## src/rtl/nn_pkg.sv

```systemverilog
// ============================================================================
// Module : nn_pkg
// Brief  : Shared FSM encoding, default geometry and the requantize helper
//          for nn_result_writer.
// Rev    : 1.0
// ============================================================================
`default_nettype none

package nn_pkg;

   localparam int DEF_ACC_W     = 16;
   localparam int DEF_DATA_W    = 16;
   localparam int DEF_N_MACS    = 4;
   localparam int DEF_N         = 4;
   localparam int DEF_BRAM_W    = 64;
   localparam int DEF_MEM_DEPTH = 256;
   localparam int DEF_SHIFT     = 0;

   localparam int EPW    = DEF_BRAM_W / DEF_DATA_W;
   localparam int WORDS  = DEF_N / EPW;
   localparam int GROUPS = DEF_N / DEF_N_MACS;

   typedef enum logic [1:0] {
      S_IDLE    = 2'd0,
      S_COLLECT = 2'd1,
      S_WRITE   = 2'd2,
      S_DONE    = 2'd3
   } state_t;

   // Arithmetic shift then clamp into a signed data_w range; no ReLU here.
   function automatic logic signed [63:0] sat_shift(
      input logic signed [63:0] acc,
      input int                 shift,
      input int                 data_w
   );
      logic signed [63:0] y;
      logic signed [63:0] hi;
      logic signed [63:0] lo;
      y  = acc >>> shift;
      hi = (64'sd1 <<< (data_w - 1)) - 64'sd1;
      lo = -(64'sd1 <<< (data_w - 1));
      if (y > hi)
         return hi;
      else if (y < lo)
         return lo;
      return y;
   endfunction

endpackage

`default_nettype wire

```

## src/rtl/nn_requant_lane.sv

```systemverilog
// ============================================================================
// Module : nn_requant_lane
// Brief  : Combinational requantizer for one accumulator lane (shift, ReLU
//          when NN_RELU_EN is defined, saturate).
// Rev    : 1.0
// ============================================================================
`default_nettype none

module nn_requant_lane
   import nn_pkg::*;
#(
   parameter int ACC_W  = DEF_ACC_W,
   parameter int DATA_W = DEF_DATA_W,
   parameter int SHIFT  = DEF_SHIFT
) (
   input  logic [ACC_W-1:0]  i_acc,
   output logic [DATA_W-1:0] o_q
);

   logic signed [63:0] w_ext;

`ifdef NN_RELU_EN
   // Clamping the input is equivalent: the shift never changes the sign.
   assign w_ext = i_acc[ACC_W-1] ? 64'sd0 : 64'(i_acc);
`else
   assign w_ext = {{(64-ACC_W){i_acc[ACC_W-1]}}, i_acc};
`endif

   assign o_q = DATA_W'(sat_shift(w_ext, SHIFT, DATA_W));

endmodule

`default_nettype wire

```

## src/rtl/nn_result_writer.sv

```systemverilog
// ============================================================================
// Module : nn_result_writer
// Brief  : Collects MAC lane results, requantizes, packs and writes them to
//          the input BRAM. Optional ReLU via macro NN_RELU_EN.
// Rev    : 1.0
// ============================================================================
`default_nettype none

module nn_result_writer
   import nn_pkg::*;
#(
   parameter int ACC_W     = DEF_ACC_W,
   parameter int DATA_W    = DEF_DATA_W,
   parameter int N_MACS    = DEF_N_MACS,
   parameter int N         = DEF_N,
   parameter int BRAM_W    = DEF_BRAM_W,
   parameter int MEM_DEPTH = DEF_MEM_DEPTH,
   parameter int SHIFT     = DEF_SHIFT,
   parameter int ADDR_W    = $clog2(MEM_DEPTH)
) (
   input  logic                     clk,
   input  logic                     rst,
   input  logic                     i_clear,
   input  logic                     i_start,
   input  logic [ADDR_W-1:0]        i_base_addr,
   input  logic [N_MACS*ACC_W-1:0]  i_acc_in,
   input  logic [N_MACS-1:0]        i_valid_in,
   output logic                     o_wr_en,
   output logic                     o_wr_we,
   output logic [ADDR_W-1:0]        o_wr_addr,
   output logic [BRAM_W-1:0]        o_wr_data,
   output logic                     o_busy,
   output logic                     o_layer_done,
   output logic                     o_err
);

   localparam int C_EPW    = BRAM_W / DATA_W;
   localparam int C_WORDS  = N / C_EPW;
   localparam int C_GROUPS = N / N_MACS;
   localparam int C_GC_W   = $clog2(C_GROUPS + 1);
   localparam int C_WC_W   = (C_WORDS > 1) ? $clog2(C_WORDS) : 1;
   localparam int C_SI_W   = (N > 1) ? $clog2(N) : 1;

   logic [DATA_W-1:0] w_q [N_MACS];
   logic [N_MACS-1:0] w_seen_nx;
   logic              w_bad_valid;

   state_t            r_state;
   logic [C_GC_W-1:0] r_grp_cnt;
   logic [N_MACS-1:0] r_seen;
   logic [DATA_W-1:0] r_slot [N];
   logic [ADDR_W-1:0] r_addr;
   logic [C_WC_W-1:0] r_word;
   logic              r_busy;
   logic              r_done;
   logic              r_err;

   generate
      for (genvar gi = 0; gi < N_MACS; gi++) begin : g_lane
         nn_requant_lane #(
            .ACC_W  (ACC_W),
            .DATA_W (DATA_W),
            .SHIFT  (SHIFT)
         ) u_lane (
            .i_acc (i_acc_in[gi*ACC_W +: ACC_W]),
            .o_q   (w_q[gi])
         );
      end
   endgenerate

   assign w_seen_nx   = r_seen | i_valid_in;
   // Lanes outside COLLECT are lost; a repeat lane in COLLECT overwrites.
   assign w_bad_valid = (|i_valid_in) &&
                        ((r_state != S_COLLECT) || (|(i_valid_in & r_seen)));

   always_ff @(posedge clk or posedge rst) begin
      if (rst) begin
         r_state   <= S_IDLE;
         r_grp_cnt <= '0;
         r_seen    <= '0;
         r_addr    <= '0;
         r_word    <= '0;
         r_busy    <= 1'b0;
         r_done    <= 1'b0;
         r_err     <= 1'b0;
         for (int s = 0; s < N; s++)
            r_slot[s] <= '0;
      end else if (i_clear) begin
         r_state   <= S_IDLE;
         r_grp_cnt <= '0;
         r_seen    <= '0;
         r_word    <= '0;
         r_busy    <= 1'b0;
         r_done    <= 1'b0;
         r_err     <= 1'b0;
         for (int s = 0; s < N; s++)
            r_slot[s] <= '0;
      end else begin
         r_done <= 1'b0;
         if (w_bad_valid)
            r_err <= 1'b1;

         case (r_state)
            S_IDLE: begin
               if (i_start) begin
                  r_state   <= S_COLLECT;
                  r_busy    <= 1'b1;
                  r_addr    <= i_base_addr;
                  r_grp_cnt <= '0;
                  r_seen    <= '0;
                  r_word    <= '0;
               end
            end

            S_COLLECT: begin
               for (int i = 0; i < N_MACS; i++) begin
                  if (i_valid_in[i])
                     r_slot[C_SI_W'(int'(r_grp_cnt) * N_MACS + i)] <= w_q[i];
               end
               if (&w_seen_nx) begin
                  r_seen    <= '0;
                  r_grp_cnt <= r_grp_cnt + C_GC_W'(1);
                  if (r_grp_cnt == C_GC_W'(C_GROUPS - 1))
                     r_state <= S_WRITE;
               end else begin
                  r_seen <= w_seen_nx;
               end
            end

            S_WRITE: begin
               r_addr <= (r_addr == ADDR_W'(MEM_DEPTH - 1)) ? '0 : r_addr + ADDR_W'(1);
               r_word <= r_word + C_WC_W'(1);
               if (r_word == C_WC_W'(C_WORDS - 1)) begin
                  r_state <= S_DONE;
                  r_busy  <= 1'b0;
                  r_done  <= 1'b1;
               end
            end

            S_DONE: begin
               r_state <= S_IDLE;
            end

            default: begin
               r_state <= S_IDLE;
            end
         endcase
      end
   end

   always_comb begin
      o_wr_data = '0;
      if (r_state == S_WRITE) begin
         for (int e = 0; e < C_EPW; e++)
            o_wr_data[e*DATA_W +: DATA_W] = r_slot[C_SI_W'(int'(r_word) * C_EPW + e)];
      end
   end

   assign o_wr_en      = (r_state == S_WRITE);
   assign o_wr_we      = (r_state == S_WRITE);
   assign o_wr_addr    = (r_state == S_WRITE) ? r_addr : '0;
   assign o_busy       = r_busy;
   assign o_layer_done = r_done;
   assign o_err        = r_err;

endmodule

`default_nettype wire

```

## config.mk

```make
export PLATFORM = asap7
export DESIGN_NAME = nn_result_writer
export DESIGN_NICKNAME = d
export VERILOG_FILES = /design/src/rtl/nn_pkg.sv /design/src/rtl/nn_requant_lane.sv /design/src/rtl/nn_result_writer.sv
export SDC_FILE = /design/constraint.sdc
export NUM_CORES = 1
export LEC_CHECK = 0
export BUFFER_PORTS_ARGS = -buffer_cell BUFx2_ASAP7_75t_R
export CAP_MARGIN = 40
export CORE_UTILIZATION = 49
export CORNER = BC
export DETAILED_ROUTE_END_ITERATION = 8
export MAX_ROUTING_LAYER = M5
export PLACE_DENSITY_LB_ADDON = 0.08
export SLEW_MARGIN = 40
export SYNTH_ARGS = -nofsm -noshare
export SYNTH_HDL_FRONTEND = slang
export SYNTH_HIERARCHICAL = 1
export SYNTH_MINIMUM_KEEP_SIZE = 0
export SYNTH_SLANG_ARGS = --single-unit
```

## constraint.sdc

```tcl
# times in ps, capacitances in fF
create_clock -name clk -period 200 [get_ports clk]
set_input_delay 20 -clock clk [delete_from_list [all_inputs] [get_ports clk]]
set_output_delay 20 -clock clk [all_outputs]
set_load 1 [all_outputs]
```

==> flow_metrics.py <==
metrics = {
    "min_path": {
        "hp-class": "primary input to flip-flop",
    },
    "placed_design": {
        "hpwlAfterDp_um": 635,
        "post-place-cells": 509,
        "io_buffers": 92,
        "gp_congestion": 0.594,
        "dpl_cell_area_um2": 51.6,
    },
    "routing": {
        "wl_um": 966,
        "dr.first_iter.drc_count": 86,
        "vias": 3459,
        "drc": 0,
        "wl_per_cell_um": 1.69,
        "ant_nets": 0,
        "drt-vias-per-instance": 6.07,
        "drtPass1Iterations": 3,
    },
    "synth": {
        "synth-compound-area-share_pct": 19.4,
        "synth_area_leaders": "DFFASRHQNx1, BUFx2, OA211x2",
        "synth_cell_types": 36,
        "ys_seq_area_share_pct": 43.2,
        "avgSynthCellArea_um2": 0.131,
        "ys.warnings.count": 34,
        "synth_adder_area_share_pct": 0,
        "synthFlopType": "DFFASRHQNx1",
        "synth-async-reset-ratio_pct": 100,
        "synth_top_area_cell": "DFFASRHQNx1",
        "netlist_instances": 341,
        "syn_area_um2": 44.8,
        "ys_ff_latch": 51,
        "synth_xor_area_share_pct": 0,
        "synth_top_area_share_pct": 43.2,
        "synthSimpleGateAreaFrac_pct": 20.3,
        "synth_comb_area_leader": "simple AND/OR/NAND/NOR gates",
    },
    "finish": {
        "mostFrequentLayoutCells": "BUFx2, DFFASRHQNx1, TIEHIx1",
        "antennaDiodeCount": 0,
        "nets": 579,
        "drive_above_1_share_pct": 42.8,
        "layout_commonest_cell": "BUFx2",
        "final_cells": 570,
        "syn_to_final_growth_pct": 26.6,
        "final_core_util_pct": 63.1,
        "fill_cells": 518,
        "final_area_um2": 56.7,
    },
    "clocking": {
        "insertion_delay_ps": 43,
        "clockBufferDepth": 2,
        "cts_tree": "built",
        "htree_levels": 2,
        "cts_sinks": 51,
        "ctsRootBufferMaster": "BUFx2",
        "clk_pin_slew_worst_paths_ps": 37,
        "cts_buffers": 5,
    },
    "timing": {
        "rsz0062_at_grt": "true",
        "worst_pin_slew_ps": 129,
        "finClkSkew_ps": 5.20,
        "period_share_pct": 101,
        "final_hold_viol_count": 0,
        "fin_crit_ps": 202,
        "finalWorstSetupSlack_ps": -2.49,
        "final-max-slew-violation-count": 0,
        "fmax_mhz": 4940,
        "slew_headroom_pct": 59.8,
        "finalSetupViolations": 3,
    },
    "global_route": {
        "use_m3_pct": 18.0,
        "busiest_layer": "M2",
        "grt.overflow.total": 0,
        "grt.m4_usage_pct": 2.47,
        "grt_pass1_wl_um": 1560,
        "grt.total_usage_pct": 11.5,
        "grt_max_degree": 52,
        "grtUsagem2_pct": 19.1,
        "grt_pass1_vias": 3340,
    },
    "setup_path": {
        "critPathArrivalTime_ps": 182,
        "path_max_fanout": 19,
        "start_kind": "flip-flop",
        "end_kind": "output port",
        "crit_type": "flip-flop to output port",
        "required_ps": 180,
    },
    "power": {
        "vdd_drop_max_uv": 10100,
        "p_leak_uw": 0.0265,
        "finalPower_uw": 1560,
        "p_per_area_mw_per_mm2": 27600,
    },
    "run_status": {
        "status": "finished, violations left",
        "violations": "setup timing",
    },
    "floorplan": {
        "design.die.area_um2": 134,
        "start_util_pct": 49.9,
        "die_x_um": 11.6,
        "die_h_um": 11.6,
        "rows": 35,
        "core_area_um2": 89.8,
        "ios": 157,
    },
    "flow_run": {
        "maxCapViolCount": 0,
    },
}
kinds of logic after synthesis:
kind of cell	Yosys count
flops	51
compound gates	77
buf+inv	110
simple gates	101
other cells	2
registers in the layout (all words and copies together) (netlist names):
register	cells
r_grp_cnt	1
o_busy	1
r_state	2
r_addr	8
r_slot	32
r_word	1
o_layer_done	1
r_seen	4
o_err	1
cells in the mapped netlist, types with 2 or more instances:
cell type,number
DFFASRHQNx1,51
OA22x2,3
BUFx3,3
OA21x2,6
NOR2x1,35
NAND2x1,30
AO21x1,18
OA211x2,28
AOI21x1,4
AND3x1,16
BUFx2,75
INVx2,2
AND4x1,2
AND2x2,6
BUFx6f,3
OR3x1,5
INVx1,25
OAI21x1,2
AO32x1,3
AO22x1,8
metrics by stage:
stage	hold slack, ps	setup TNS, ps	worst slack [ps]
final	1.27	-5.42	-2.49
after global routing	0.0141	-170	-7.86
after CTS	0.439	-0.523	-0.437
after detailed placement	33.7	0	13.8
after global placement	33.5	0	15.0
after floorplan	15.6	0	29.8
worst max-delay path: stages, from the launching register on:
cell and delay, ps:
DFFASRHQNx1 51, BUFx6f 17, NAND2x2 14, BUFx16f 21
NOR2x1 11, BUFx2 16
power by group:
| part | internal, uW | switching [uW] |
|---|---|---|
| clock network | 64.7 | 129 |
| registers | 469 | 103 |
| logic | 390 | 407 |
| total | 923 | 639 |
worst paths after layout:
check	startpoint	end	slack, ps	cells past startpoint
hold / removal	i_clear	o_busy$_DFFE_PP0P_	1	3
hold reg to reg	r_addr[3]$_DFFE_PP0P_	r_addr[3]$_DFFE_PP0P_	45	1
setup reg to reg	r_state[1]$_DFFE_PP0P_	r_slot[46]$_DFFE_PP0P_	10	6
setup / recovery	r_state[0]$_DFFE_PP0P_	o_wr_data[17]	-2	5
max in group asynchronous	rst	r_addr[1]$_DFFE_PP0P_	161	3
min in group asynchronous	rst	r_slot[61]$_DFFE_PP0P_	1	3
metal layers:
metal / part of all wire [%] / routed length (um)
M2: 36 / 348
M4: 8.8 / 85
M5: 6.0 / 58
M6: 0 / 0
M3: 49 / 473
M7: 0 / 0
what timing repair did:
action / in CTS / in global routing
gates resized for setup: 5 / 2
setup endpoints to repair: 31 / 32
hold endpoints to repair: 38 / 0
hold buffers: 46 / 0
setup buffers: 5 / 0
pin swaps: 1 / 0
gates cloned: 2 / 0
area by class of cell:
type,instances,area [um^2],share of cell area [%]
clock inverter,2,0.175,0.309
sequential,51,19.3,34.1
multi-input combinational,178,17.8,31.4
tap,70,2.04,3.60
tie,83,3.63,6.40
inverter,28,1.33,2.34
timing repair buffer,152,11.9,20.9
clock buffer,6,0.539,0.951
Note: power is estimated with default switching activity, not from simulation.
